`src/rtl/pac_pkg.sv`:
```
// Shared encodings for the Pac-Man movement controller: directions,
// input-device key codes and the move FSM states.
package pac_pkg;

  typedef enum logic [1:0] {
    DIR_R = 2'd0,
    DIR_L = 2'd1,
    DIR_U = 2'd2,
    DIR_D = 2'd3
  } dir_t;

  typedef enum logic [1:0] {
    IDLE,
    REQ_PEND,
    REQ_CUR,
    WAIT_ACK
  } state_t;

  localparam logic [4:0] KP_UP    = 5'h01;
  localparam logic [4:0] KP_LEFT  = 5'h04;
  localparam logic [4:0] KP_DOWN  = 5'h05;
  localparam logic [4:0] KP_RIGHT = 5'h06;

  localparam logic [7:0] KB_UP_A    = 8'h1D;
  localparam logic [7:0] KB_UP_B    = 8'h75;
  localparam logic [7:0] KB_LEFT_A  = 8'h1C;
  localparam logic [7:0] KB_LEFT_B  = 8'h6B;
  localparam logic [7:0] KB_DOWN_A  = 8'h1B;
  localparam logic [7:0] KB_DOWN_B  = 8'h72;
  localparam logic [7:0] KB_RIGHT_A = 8'h23;
  localparam logic [7:0] KB_RIGHT_B = 8'h74;

  typedef struct packed {
    logic valid;
    dir_t dir;
  } dir_evt_t;

  function automatic dir_evt_t map_keypad(input logic [4:0] code);
    dir_evt_t e;
    e = '{valid: 1'b1, dir: DIR_R};
    case (code)
      KP_UP:    e.dir = DIR_U;
      KP_LEFT:  e.dir = DIR_L;
      KP_DOWN:  e.dir = DIR_D;
      KP_RIGHT: e.dir = DIR_R;
      default:  e.valid = 1'b0;
    endcase
    return e;
  endfunction

  function automatic dir_evt_t map_ps2(input logic [7:0] code);
    dir_evt_t e;
    e = '{valid: 1'b1, dir: DIR_R};
    case (code)
      KB_UP_A, KB_UP_B:       e.dir = DIR_U;
      KB_LEFT_A, KB_LEFT_B:   e.dir = DIR_L;
      KB_DOWN_A, KB_DOWN_B:   e.dir = DIR_D;
      KB_RIGHT_A, KB_RIGHT_B: e.dir = DIR_R;
      default:                e.valid = 1'b0;
    endcase
    return e;
  endfunction

endpackage

```
`src/rtl/pac_tick_gen.sv`:
```
// Free-running move-tick generator: registered one-cycle pulse every
// TICK_CYCLES clocks; usable for any sprite that moves on a fixed cadence.
module pac_tick_gen #(
  parameter int TICK_CYCLES = 500000
) (
  input  logic clk,
  input  logic clrn,
  output logic tick
);

  localparam int CW = (TICK_CYCLES > 2) ? $clog2(TICK_CYCLES) : 1;
  localparam logic [CW-1:0] LAST = CW'(TICK_CYCLES - 1);

  logic [CW-1:0] cnt;

  // NOTE: sequential state uses non-blocking assignments so every register
  // samples pre-edge values regardless of statement order.
  always_ff @(posedge clk) begin
    if (!clrn) begin
      cnt  <= '0;
      tick <= 1'b0;
    end else if (cnt == LAST) begin
      cnt  <= '0;
      tick <= 1'b1;
    end else begin
      cnt  <= cnt + 1'b1;
      tick <= 1'b0;
    end
  end

endmodule

```
`src/rtl/pac_move_ctrl.sv`:
```
// Pac-Man position controller: merges keypad/PS/2 turns into one pending
// turn and commits a move per tick after a wall-lookup handshake.
module pac_move_ctrl
  import pac_pkg::*;
#(
  parameter int X_INIT      = 30,
  parameter int Y_INIT      = 146,
  parameter int X_MIN       = 0,
  parameter int X_MAX       = 639,
  parameter int Y_MIN       = 0,
  parameter int Y_MAX       = 479,
  parameter int STEP        = 1,
  parameter int TICK_CYCLES = 500000
) (
  input  logic       clk,
  input  logic       clrn,
  input  logic       key_valid,
  input  logic [4:0] key_code,
  input  logic       kb_valid,
  input  logic [7:0] kb_code,
  output logic       wall_req,
  output logic [9:0] wall_x,
  output logic [8:0] wall_y,
  input  logic       wall_ack,
  input  logic       wall_hit,
  output logic [9:0] x,
  output logic [8:0] y,
  output logic [1:0] dir,
  output logic       moving
);

  state_t state, state_next;
  logic   tick;
  logic   key_q, kb_q;
  logic   pend_valid, try_pend, oor_q;
  dir_t   pend_dir, try_dir, dir_q, cur_try;
  dir_evt_t key_evt, kb_evt;
  logic   key_ev, kb_ev, oor, resolve, hit;
  logic signed [10:0] tx;
  logic signed [9:0]  ty;

  pac_tick_gen #(.TICK_CYCLES(TICK_CYCLES)) u_tick (
    .clk  (clk),
    .clrn (clrn),
    .tick (tick)
  );

  assign key_evt = map_keypad(key_code);
  assign kb_evt  = map_ps2(kb_code);
  assign key_ev  = key_valid & ~key_q & key_evt.valid;
  assign kb_ev   = kb_valid & ~kb_q & kb_evt.valid;
  // An out-of-range target never issues a request and resolves as a hit.
  assign resolve = oor_q | wall_ack;
  assign hit     = oor_q | wall_hit;
  assign dir     = dir_q;

  always_comb begin
    cur_try = (state == REQ_PEND) ? pend_dir : dir_q;
    tx = signed'({1'b0, x});
    ty = signed'({1'b0, y});
    case (cur_try)
      DIR_R: tx = tx + 11'(STEP);
      DIR_L: tx = tx - 11'(STEP);
      DIR_U: ty = ty - 10'(STEP);
      DIR_D: ty = ty + 10'(STEP);
    endcase
    oor = (tx < 11'(X_MIN)) || (tx > 11'(X_MAX)) ||
          (ty < 10'(Y_MIN)) || (ty > 10'(Y_MAX));
  end

  always_ff @(posedge clk) begin
    if (!clrn) state <= IDLE;
    else       state <= state_next;
  end

  // NOTE: every always_comb output gets a default first so no path leaves it
  // unassigned, which would otherwise infer a latch.
  always_comb begin
    state_next = state;
    case (state)
      IDLE:              if (tick) state_next = pend_valid ? REQ_PEND : REQ_CUR;
      REQ_PEND, REQ_CUR: state_next = WAIT_ACK;
      WAIT_ACK:          if (resolve) state_next = (hit && try_pend) ? REQ_CUR : IDLE;
      default:           state_next = IDLE;
    endcase
  end

  always_ff @(posedge clk) begin
    if (!clrn) begin
      key_q      <= 1'b0;
      kb_q       <= 1'b0;
      pend_valid <= 1'b0;
      pend_dir   <= DIR_R;
      try_dir    <= DIR_R;
      try_pend   <= 1'b0;
      oor_q      <= 1'b0;
      wall_req   <= 1'b0;
      wall_x     <= '0;
      wall_y     <= '0;
      x          <= 10'(X_INIT);
      y          <= 9'(Y_INIT);
      dir_q      <= DIR_R;
      moving     <= 1'b0;
    end else begin
      key_q <= key_valid;
      kb_q  <= kb_valid;
      case (state)
        REQ_PEND, REQ_CUR: begin
          try_dir  <= cur_try;
          try_pend <= (state == REQ_PEND);
          wall_x   <= tx[9:0];
          wall_y   <= ty[8:0];
          wall_req <= ~oor;
          oor_q    <= oor;
        end
        WAIT_ACK: if (resolve) begin
          wall_req <= 1'b0;
          oor_q    <= 1'b0;
          if (!hit) begin
            x      <= wall_x;
            y      <= wall_y;
            dir_q  <= try_dir;
            moving <= 1'b1;
            if (try_pend) pend_valid <= 1'b0;
          end else if (!try_pend) begin
            moving <= 1'b0;
          end
        end
        default: ;
      endcase
      // A fresh event lands after the clear so it is never lost.
      if (key_ev) begin
        pend_valid <= 1'b1;
        pend_dir   <= key_evt.dir;
      end else if (kb_ev) begin
        pend_valid <= 1'b1;
        pend_dir   <= kb_evt.dir;
      end
    end
  end

endmodule

```
`config.mk`:
```
export PLATFORM = ihp-sg13g2
export DESIGN_NAME = pac_move_ctrl
export DESIGN_NICKNAME = d
export VERILOG_FILES = /design/src/rtl/pac_pkg.sv /design/src/rtl/pac_tick_gen.sv /design/src/rtl/pac_move_ctrl.sv
export SDC_FILE = /design/constraint.sdc
export NUM_CORES = 1
export LEC_CHECK = 0
export ABC_AREA = 1
export BUFFER_PORTS_ARGS = -buffer_cell sg13g2_buf_2
export CAP_MARGIN = 20
export CORE_UTILIZATION = 38
export DETAILED_ROUTE_END_ITERATION = 10
export GPL_TIMING_DRIVEN = 0
export RECOVER_POWER = 50
export SYNTH_ARGS = -nofsm -noshare
export SYNTH_HDL_FRONTEND = slang
export SYNTH_SLANG_ARGS = --single-unit
```
`constraint.sdc`:
```
create_clock -name clk -period 3.6 [get_ports clk]
set_input_delay 0.72 -clock clk [delete_from_list [all_inputs] [get_ports clk]]
set_output_delay 0.72 -clock clk [all_outputs]
set_load 0.03 [all_outputs]
```
==> impl_metrics.ini, run 1 <==
[cts]
numClockSinks = 73
clock_tree.buffer_depth = 2
numCtsBuffers = 17
post-cts-setup-buffers = 0
clk_root_buffer_cell = sg13g2_buf_8
cts-htree-levels = 4
cts_hold_buf = 0
clk_latency_worst_skew_pair_ns = 0.30
clock_pin_transition_on_the_worst_setup_and_hold_timing_paths_ns = 0.03
ctsResizeCount = 0
cts_tree = done

[floorplanning]
die_h_um = 178
fp.dieW_um = 178
floorplan.rows = 37
start_util = 0.390
tapCellCount = 0
fp.coreArea_um2 = 19900
floorplan.io_pins = 61
die_area_um2 = 31700

[routing]
vias_per_std_cell = 5.70
ant_nets = 0
drcViolationCount = 0
drt-initial-drc-count = 234
route.final.wire_length_um = 17000
avgRoutedWirePerCell_um = 23.6
vias = 4119
detailedRoute.firstPassIterationCount = 5

[flow_run]
cap_violations = 0

[global_route]
globalRouteTotalUtil = 0.0741
grt_pass1_vias = 4002
grt_start_max_net_pins = 17
globalRouteOverflowTotal = 0
grt_antenna_before_repair = 0
grt_pass1_wl_um = 26300

[yosys]
synth.ff_latch_count = 73
post_synth_main_area_contributors = sg13g2_dfrbpq_1, sg13g2_a21oi_1, sg13g2_o21ai_1
mean_instance_size_in_the_synthesized_netlist_um2 = 14.3
synth-seq-area-share = 0.460
synth_xor_xnor_area_share = 0.0280
yosys.cell_types.count = 32
synth_area_um2 = 7770
syn-instance-count = 544
dominant_combinational_cell_family_by_area_after_synthesis = simple AND/OR/NAND/NOR gates
synth.largest_area_cell = sg13g2_dfrbpq_1
yosys.area_share.simple = 0.268
synth.mux.area_fraction = 0
synth.yosys.warnings = 1
synth_top_area_share = 0.460
synth_compound_area_frac = 0.161

[status]
status = finished with violations
violated_checks = max-fanout violations

[sta]
min_period_over_period = 0.651
fin_skew_ns = 0.00734
maxSlewHeadroom = 0.887
tightestPinTransition_ns = 0.284
hold_viol_final = 0
rsz0062_at_grt = no
finalCriticalPeriod_ns = 2.34
fmax_ghz = 0.426
timing_max_transition_violations_final = 0
timing.setup.tns_ns = 0
setup_violations = 0
fanout_violations = 1

[layout]
layout.nets = 736
finalNonFillerCells = 722
syn2layout_area_growth_pct = 24.5
filler_cell_count = 1220
fraction_of_final_layout_cells_sized_beyond_drive_strength_1 = 0.134
mostFrequentLayoutCell = sg13g2_buf_1
antenna-diode-count = 0
final_cell_mix = sg13g2_buf_1, sg13g2_dfrbpq_1, sg13g2_tiehi, sg13g2_inv_1, sg13g2_a21oi_1

[min_path]
hp-start = u_tick.cnt[0]
hold-path-cell-count = 1
min_to = u_tick.cnt[0]
hold_class = register to register

[place]
io_buffer_count = 60
dp.cells = 698
gp_congestion = 0.469
place_hpwl_um = 13700

[power_and_ir_drop]
power_density_nw_per_um2 = 216
cellLeakagePower_nw = 685
irDropWorstVdd_v = 0.00352

[worst_setup_path]
worst_ep_required_time_ns = 3.77
worst_r2r_path_depth = 21
rr_startpoint = state[0]
worstPathArrival_ns = 2.51
path_max_fanout = 8
r2r_end = oor_q
timing_worst_setup_path_type = register to register
rrSetupSlack_ns = 1.26
crit_start_category = register
critical_path.endpoint_type = register
[worst max-delay path, cell delays in order, from the launching register on]
cell	delay [ns]
sg13g2_dfrbpq_1	0.26
sg13g2_nand2_2	0.10
sg13g2_nand2_2	0.04
sg13g2_nand2_2	0.16
sg13g2_nand2_2	0.09
sg13g2_buf_8	0.09
sg13g2_buf_1	0.20
sg13g2_xnor2_1	0.21
sg13g2_nor2_2	0.06
sg13g2_nand2_2	0.04
sg13g2_nand2_2	0.05
sg13g2_nand3_1	0.06
sg13g2_nand2_2	0.07
sg13g2_nand2_2	0.06
sg13g2_nand3_1	0.15
sg13g2_nand3_1	0.08
sg13g2_nand3_1	0.12
sg13g2_nand3_1	0.09
sg13g2_nand2_2	0.09
sg13g2_nand2_1	0.06
sg13g2_nand2_2	0.06
sg13g2_a21oi_2	0.07
[through the flow]
step	setup WS, ns	instance area (um2)	power (mW)	util	hold WS, ns
global placement	1.63	8830	1.14	0.443	0.270
finish	1.26	9670	2.09	0.485	0.285
CTS	1.32	9780	2.11	0.491	0.289
detailed placement	1.33	8990	1.15	0.451	0.280
global route	1.07	9670	2.14	0.485	0.312
floorplan	1.87	8290	1.13	-	0.259
[power breakdown]
part | internal (mW) | total, mW | switching (mW)
logic | 0.0124 | 0.0429 | 0.0305
clock network | 0.670 | 0.957 | 0.286
registers | 1.09 | 1.09 | 0.00185
[worst max-delay path by stage]
stage               startpoint  endpoint  slack [ns]  cells after the start
finish                state[0]     oor_q        1.26                     21
global route          state[0]  wall_req        1.07                     22
CTS                   state[0]     oor_q        1.32                     21
detailed placement    state[0]     oor_q        1.33                     21
global placement      state[0]  wall_req        1.63                     17
floorplan             state[0]  wall_req        1.87                     21
[layout make-up]
type / count / area, um2 / share of cell area
Buffer: 21 / 232 / 0.0240
Clock buffer: 17 / 749 / 0.0775
Clock inverter: 7 / 38.1 / 0.00394
Inverter: 67 / 386 / 0.0400
Multi-Input combinational cell: 382 / 3530 / 0.365
Sequential cell: 73 / 3580 / 0.370
Tie cell: 73 / 530 / 0.0548
Timing Repair Buffer: 82 / 626 / 0.0647
[synth_stat cells (all sizes together)]
library cell / number
inv: 67
nand2b: 5
a21oi: 63
a221oi: 4
nand3b: 3
nor3: 25
nand3: 28
a21o: 1
nor2b: 6
a22oi: 5
tiehi: 1
dfrbpq: 73
nand4: 4
nor4: 4
nor2: 62
buf: 21
nand2: 90
and2: 5
xnor2: 15
and3: 2
o21ai: 59
or2: 1
[metal layers]
metal	vias to the layer above	wire, um	GRT usage
Metal1	2140	-	-
Metal2	1807	9220	0.199
Metal3	165	6770	0.107
Metal4	7	1040	0.000143
Metal5	-	19	0
[cells by family (layout without fill, tap and decap cells)]
kind of cell	Yosys count	count (layout)
simple gates	235	235
compound gates	132	132
buf+inv	88	194
flops	73	73
xor+xnor	15	15
other cells	1	73
[state kept, by name (all words and copies together), names as in the netlist]
signal       count
dir              2
key_q            1
y                9
try_pend         1
pend_dir         2
wall_x          10
wall_y           9
kb_q             1
oor_q            1
x               10
wall_req         1
u_tick.tick      1
pend_valid       1
try_dir          2
moving           1
state            2
u_tick.cnt      19
No activity file was read; power rests on OpenSTA's default activity.
==> inputs of run 2 (changes only) <==
==> constraint.sdc (replaced) <==
create_clock -name clk -period 2 [get_ports clk]
set_input_delay 0.4 -clock clk [delete_from_list [all_inputs] [get_ports clk]]
set_output_delay 0.4 -clock clk [all_outputs]
set_load 0.03 [all_outputs]
==> run 2 against run 1 <==
- the flow still finishes with violations (max-fanout violations)
- die area is the same
- first-iteration DRC count grew 17%
- sequential share of layout area shrank 1.3 points
- count of clock-buffer cells in the layout is the same
- combinational power grew 81%
- sequential power grew 81%
- total power grew 80%
- flip-flop and latch count is the same
- critical path type unchanged
==> impl_metrics.ini, run 2 (synthesized netlist as in run 1, its figures left out) <==
[status]
status = finished with violations
violated_checks = max-fanout violations

[global_route]
grt_pass1_vias = 4100
grt_pass1_wl_um = 26900
grt_antenna_before_repair = 0
grt_start_max_net_pins = 17
globalRouteTotalUtil = 0.0759
globalRouteOverflowTotal = 0

[worst_setup_path]
worstPathCellList = nand2_2 > nand2_2 > nand2_2 > buf_1 > buf_1 > a21oi_1 > a21oi_2 > nand2_1 > nand4_1 > nand2_1 > nand3_1 > nand2_2 > xnor2_1 > nand2_1 > nand3_1 > nor2_2 > nor2_2 > nand3_1 > a21oi_2
cpLargestDelayFamily = simple AND/OR/NAND/NOR gates
critical_path.endpoint_type = register
worst_ep_required_time_ns = 2.17
path_max_fanout = 5
cpMostUsedCell = sg13g2_nand2_2
critPathMaxStageDelay_ns = 0.22
cp-startpoint = state[0]
worstPathArrival_ns = 2.15
crit_slowest_cell = sg13g2_dfrbpq_2
critical_path.n_buffers_inverters = 2
timing_worst_setup_path_type = register to register
rr_startpoint = state[0]
crit_start_category = register

[sta]
setup_violations = 0
timing_max_transition_violations_final = 0
hold_viol_final = 0
hold-worst-slack_ns = 0.253
rsz0062_at_grt = yes
finalCriticalPeriod_ns = 1.98
fmax_ghz = 0.505
fin_skew_ns = 0.00603
min_period_over_period = 0.990
fanout_violations = 1
tightestPinTransition_ns = 0.277
maxSlewHeadroom = 0.890

[power_and_ir_drop]
cellLeakagePower_nw = 669
total_switching_power_mw = 0.572
pwr-share-comb = 0.021
part_of_the_total_power_dissipated_in_sequential_elements = 0.523
p_int_mw = 3.19
power.share.clock = 0.457
irDropWorstVdd_v = 0.00632
power_density_nw_per_um2 = 376
power.switching_fraction = 0.152

[routing]
ant_nets = 0
metal4_wirelength_um = 1160
vias = 4231
wl_metal2_um = 9570
drt-initial-drc-count = 274
route.final.wire_length_um = 17700
detailedRoute.firstPassIterationCount = 5
avgRoutedWirePerCell_um = 23.4
drcViolationCount = 0
vias_per_std_cell = 5.62
dr_wl_metal3_um = 6920

[layout]
finalNonFillerCells = 753
antenna-diode-count = 0
layout.nets = 767
final_cell_mix = sg13g2_buf_1, sg13g2_tiehi, sg13g2_dfrbpq_1, sg13g2_inv_1
mostFrequentLayoutCell = sg13g2_buf_1
largest_register = u_tick.cnt
largest_reg_flops = 19
reg_top3 = u_tick.cnt (19), wall_x (10), x (10)
fraction_of_final_layout_cells_sized_beyond_drive_strength_1 = 0.178
syn2layout_area_growth_pct = 29.0

[floorplanning]
floorplan.rows = 37
fp.dieW_um = 178
fp.coreArea_um2 = 19900
die_h_um = 178
die_area_um2 = 31700
floorplan.io_pins = 61
tapCellCount = 0
start_util = 0.390

[cts]
cts_tree = done
numClockSinks = 73
cts_hold_buf = 0
clock_tree.buffer_depth = 2
clk_root_buffer_cell = sg13g2_buf_8
cts-htree-levels = 4
clock_pin_transition_on_the_worst_setup_and_hold_timing_paths_ns = 0.03
numCtsBuffers = 17
clk_latency_worst_skew_pair_ns = 0.30

[place]
gp_congestion = 0.469
place_hpwl_um = 13700
dp.cells = 698
io_buffer_count = 60

[min_path]
hold_class = input port to register
hp-start = key_valid

[flow_run]
cap_violations = 0
-- run 2: area by class of cell --
| cell class | instances | area, um2 |
|---|---|---|
| plain buffers | 21 | 232 |
| clock buffers | 17 | 749 |
| clock inverters | 7 | 38.1 |
| fillers | 1202 | 9920 |
| inverters | 67 | 396 |
| multi-input cells | 382 | 3560 |
| flip-flops and latches | 73 | 3580 |
| tie cells | 73 | 530 |
| repair buffers | 113 | 940 |
-- run 2: worst min-delay path: cells and delay by family --
family | cells | cell delay, ns
buffers and inverters | 2 | 0.08
AND/OR/NAND/NOR | 1 | 0.03
-- run 2: worst paths after layout --
path / end / slack [ns] / depth (start not counted)
worst max-delay path: wall_req / 0.02 / 19
worst min register to register: u_tick.cnt[0] / 0.27 / 1
worst max register to register: wall_req / 0.02 / 19
worst min-delay path: key_q / 0.25 / 3
-- run 2: power groups by stage --
stage	Combinational, mW	Sequential (mW)	Clock, mW
finish	0.0775	1.97	1.72
global route	0.0888	1.97	1.80
CTS	0.0768	1.97	1.74
detailed placement	0.0766	1.99	0
global placement	0.0700	1.99	0
floorplan	0.0440	1.99	0
-- run 2: timing repair --
item	4_1_cts	5_1_grt
gates resized for setup	8	5
setup buffers	17	14
endpoints found under the setup margin	4	7
cloned	0	0
pin swaps	9	15
-- run 2: per-stage QoR --
stage | util | setup TNS [ns] | instance area [um2] | power [mW] | setup slack (ns)
after global placement | 0.443 | 0 | 8830 | 2.06 | 0.0315
after CTS | 0.498 | 0 | 9930 | 3.79 | 0.00548
after global routing | 0.503 | -0.283 | 10000 | 3.86 | -0.154
final | 0.503 | 0 | 10000 | 3.77 | 0.0196
after floorplan | - | 0 | 8290 | 2.03 | 0.272
after detailed placement | 0.451 | -0.684 | 8990 | 2.06 | -0.272
-- run 2: layer usage --
metal / vias to the layer above / global-route usage / share of wire
Metal2: 1855 / 0.206 / 0.54
Metal5: - / 0 / 0
Metal4: 0 / 0.000143 / 0.066
Metal1: 2196 / - / -
Metal3: 180 / 0.108 / 0.39
==> inputs of run 3 (changes only) <==
--- a/config.mk
+++ b/config.mk
@@ -8,10 +8,10 @@
 export ABC_AREA = 1
 export BUFFER_PORTS_ARGS = -buffer_cell sg13g2_buf_2
 export CAP_MARGIN = 20
-export CORE_UTILIZATION = 38
+export CORE_UTILIZATION = 50
 export DETAILED_ROUTE_END_ITERATION = 10
 export GPL_TIMING_DRIVEN = 0
-export RECOVER_POWER = 50
+export PLACE_DENSITY = 0.75
 export SYNTH_ARGS = -nofsm -noshare
 export SYNTH_HDL_FRONTEND = slang
 export SYNTH_SLANG_ARGS = --single-unit
==> run 3 against run 2 <==
- fmax fell by 2.6%
- via count rose by 2.1%
- sequential power barely moved
- sequential share of layout area rose by 0.74 points
- the run ends with max-fanout violations, negative setup slack unresolved
- core utilization rose by 15 points
- first-iteration DRC count rose by 4.7%
- non-clock buffer count rose by 6
- combinational power rose by 1%
- largest cell class is now multi-input gates
- clock skew fell by 0.0017 ns
- count of clock-buffer cells in the layout did not move
- critical path type unchanged
- die area fell by 20%
==> impl_metrics.ini, run 3 (synthesized netlist as in run 1, its figures left out) <==
[floorplanning]
fp.coreArea_um2 = 15000
start_util = 0.517
tapCellCount = 0
floorplan.io_pins = 61
floorplan.rows = 32
fp.dieW_um = 160
die_h_um = 160
die_area_um2 = 25500

[sta]
timing_max_transition_violations_final = 0
tightestPinTransition_ns = 0.269
fmax_ghz = 0.492
fin_ws_ns = -0.0338
hold-worst-slack_ns = 0.215
hold_viol_final = 0
maxSlewHeadroom = 0.893
finalCriticalPeriod_ns = 2.03
fanout_violations = 1
rsz0062_at_grt = yes
setup_violations = 1
min_period_over_period = 1.02
fin_skew_ns = 0.00436

[worst_setup_path]
critical_path.endpoint_type = register
crit_start_category = register
r2r_end = oor_q
crit_cells = 23
cp-startpoint = state[0]
crit_slowest_cell = sg13g2_dfrbpq_2
worstPathArrival_ns = 2.24
critPathCapture = oor_q
timing_worst_setup_path_type = register to register
rr_startpoint = state[0]
rrSetupSlack_ns = -0.03
worst_r2r_path_depth = 23
cpLargestDelayFamily = simple AND/OR/NAND/NOR gates
worstPathCellList = inv_4 > nor2_2 > buf_1 > nand2_2 > nand2_2 > buf_1 > nand3_1 > nand2_2 > nor2_2 > nand2_1 > nand2_2 > nand3_1 > nand2_2 > xnor2_1 > nand2_1 > nand2_2 > nor2_2 > nand3_1 > nor2_2 > nor2_2 > nand2_1 > nand2_2 > a21oi_2
worst_ep_required_time_ns = 2.21
path_max_fanout = 6
critPathMaxStageDelay_ns = 0.22
critical_path.n_buffers_inverters = 3
cpMostUsedCell = sg13g2_nand2_2

[layout]
reg_top3 = u_tick.cnt (19), wall_x (10), x (10)
antenna-diode-count = 0
largest_register = u_tick.cnt
fraction_of_final_layout_cells_sized_beyond_drive_strength_1 = 0.219
largest_reg_flops = 19
area_of_combinational_cells_with_multiple_inputs_um2 = 3590
mostFrequentLayoutCell = sg13g2_tiehi
layout.nets = 773
sequential_cell_area_um2 = 3580
fin_util = 0.653
syn2layout_area_growth_pct = 26.4
filler_cell_count = 765
final_cell_mix = sg13g2_tiehi, sg13g2_dfrbpq_1, sg13g2_buf_1, sg13g2_inv_1, sg13g2_buf_2
final_area_um2 = 9820

[cts]
clk_latency_worst_skew_pair_ns = 0.33
numClockSinks = 73
clock_tree.buffer_depth = 2
numCtsBuffers = 17
clk_root_buffer_cell = sg13g2_buf_4
cts_tree = done
clock_pin_transition_on_the_worst_setup_and_hold_timing_paths_ns = 0.03
cts-htree-levels = 4
cts_hold_buf = 0

[power_and_ir_drop]
p_int_mw = 2.60
power.switching_fraction = 0.152
cellLeakagePower_nw = 381
pwr-share-comb = 0.026
power.share.clock = 0.333
power_density_nw_per_um2 = 312
power_mw = 3.07
total_switching_power_mw = 0.467
part_of_the_total_power_dissipated_in_sequential_elements = 0.641
irDropWorstVdd_v = 0.00746

[global_route]
grt_start_max_net_pins = 17
grt_pass1_vias = 4184
globalRouteTotalUtil = 0.0900
globalRouteOverflowTotal = 0
grt_antenna_before_repair = 0
grt_pass1_wl_um = 26300

[routing]
detailedRoute.firstPassIterationCount = 4
avgRoutedWirePerCell_um = 22.5
vias_per_std_cell = 5.69
ant_nets = 0
vias = 4319
drcViolationCount = 0
drt-initial-drc-count = 287
route.final.wire_length_um = 17100

[place]
io_buffer_count = 60
dpl_cell_area_um2 = 8990
place_hpwl_um = 12700
pre_cts_slack_ns = -0.237
gp_congestion = 0.510

[min_path]
hold_class = input port to register

[status]
violated_checks = max-fanout violations, negative setup slack
status = finished with violations

[flow_run]
cap_violations = 0
[run 3: layout make-up]
type | instances | share of cell area
flip-flops and latches | 73 | 0.365
tie cells | 73 | 0.0540
clock inverters | 7 | 0.00388
repair buffers | 119 | 0.106
plain buffers | 21 | 0.0244
inverters | 67 | 0.0408
multi-input cells | 382 | 0.366
clock buffers | 17 | 0.0399
[run 3: power by group through the flow]
stage / clock network [mW] / registers [mW] / logic (mW)
6_report: 1.02 / 1.97 / 0.0786
5_1_grt: 1.10 / 1.97 / 0.0887
4_1_cts: 1.03 / 1.97 / 0.0751
3_5_place_dp: 0 / 1.99 / 0.0751
3_3_place_gp: 0 / 1.99 / 0.0685
2_1_floorplan: 0 / 1.99 / 0.0440
[run 3: metal layers]
layer	wire [um]	track usage	vias to the layer above
Metal3	7030	0.138	213
Metal5	53	0	-
Metal2	8810	0.230	1890
Metal4	1190	0.00337	7
Metal1	-	-	2209
[run 3: what timing repair did]
action,4_1_cts,5_1_grt
gates cloned,0,0
setup buffers,15,24
gates resized for setup,11,13
endpoints found under the setup margin,4,4
hold endpoints to repair,0,0
pin swaps,11,20
[run 3: per-stage QoR]
step	instances	TNS, ns
2_1_floorplan	616	0
3_3_place_gp	676	0
3_5_place_dp	698	-0.543
4_1_cts	737	0
5_1_grt	759	-0.588
6_report	759	-0.0338
[run 3: worst min-delay path by stage]
stage	cells after the start	endpoint	slack [ns]	start
detailed placement	1	u_tick.cnt[0]	0.27	u_tick.cnt[0]
global placement	1	u_tick.cnt[0]	0.27	u_tick.cnt[0]
floorplan	1	u_tick.cnt[0]	0.26	u_tick.cnt[0]
CTS	3	key_q	0.21	key_valid
finish	3	key_q	0.22	key_valid
global route	3	key_q	0.20	key_valid
[run 3: worst register-to-register path: stages (launching register included)]
cell,delay [ns]
sg13g2_dfrbpq_2,0.22
sg13g2_inv_4,0.03
sg13g2_nor2_2,0.07
sg13g2_buf_1,0.09
sg13g2_nand2_2,0.05
sg13g2_nand2_2,0.07
sg13g2_buf_1,0.09
sg13g2_nand3_1,0.15
sg13g2_nand2_2,0.09
sg13g2_nor2_2,0.04
sg13g2_nand2_1,0.05
sg13g2_nand2_2,0.06
sg13g2_nand3_1,0.05
sg13g2_nand2_2,0.07
sg13g2_xnor2_1,0.10
sg13g2_nand2_1,0.05
sg13g2_nand2_2,0.06
sg13g2_nor2_2,0.06
sg13g2_nand3_1,0.13
sg13g2_nor2_2,0.11
sg13g2_nor2_2,0.05
sg13g2_nand2_1,0.05
sg13g2_nand2_2,0.07
sg13g2_a21oi_2,0.07
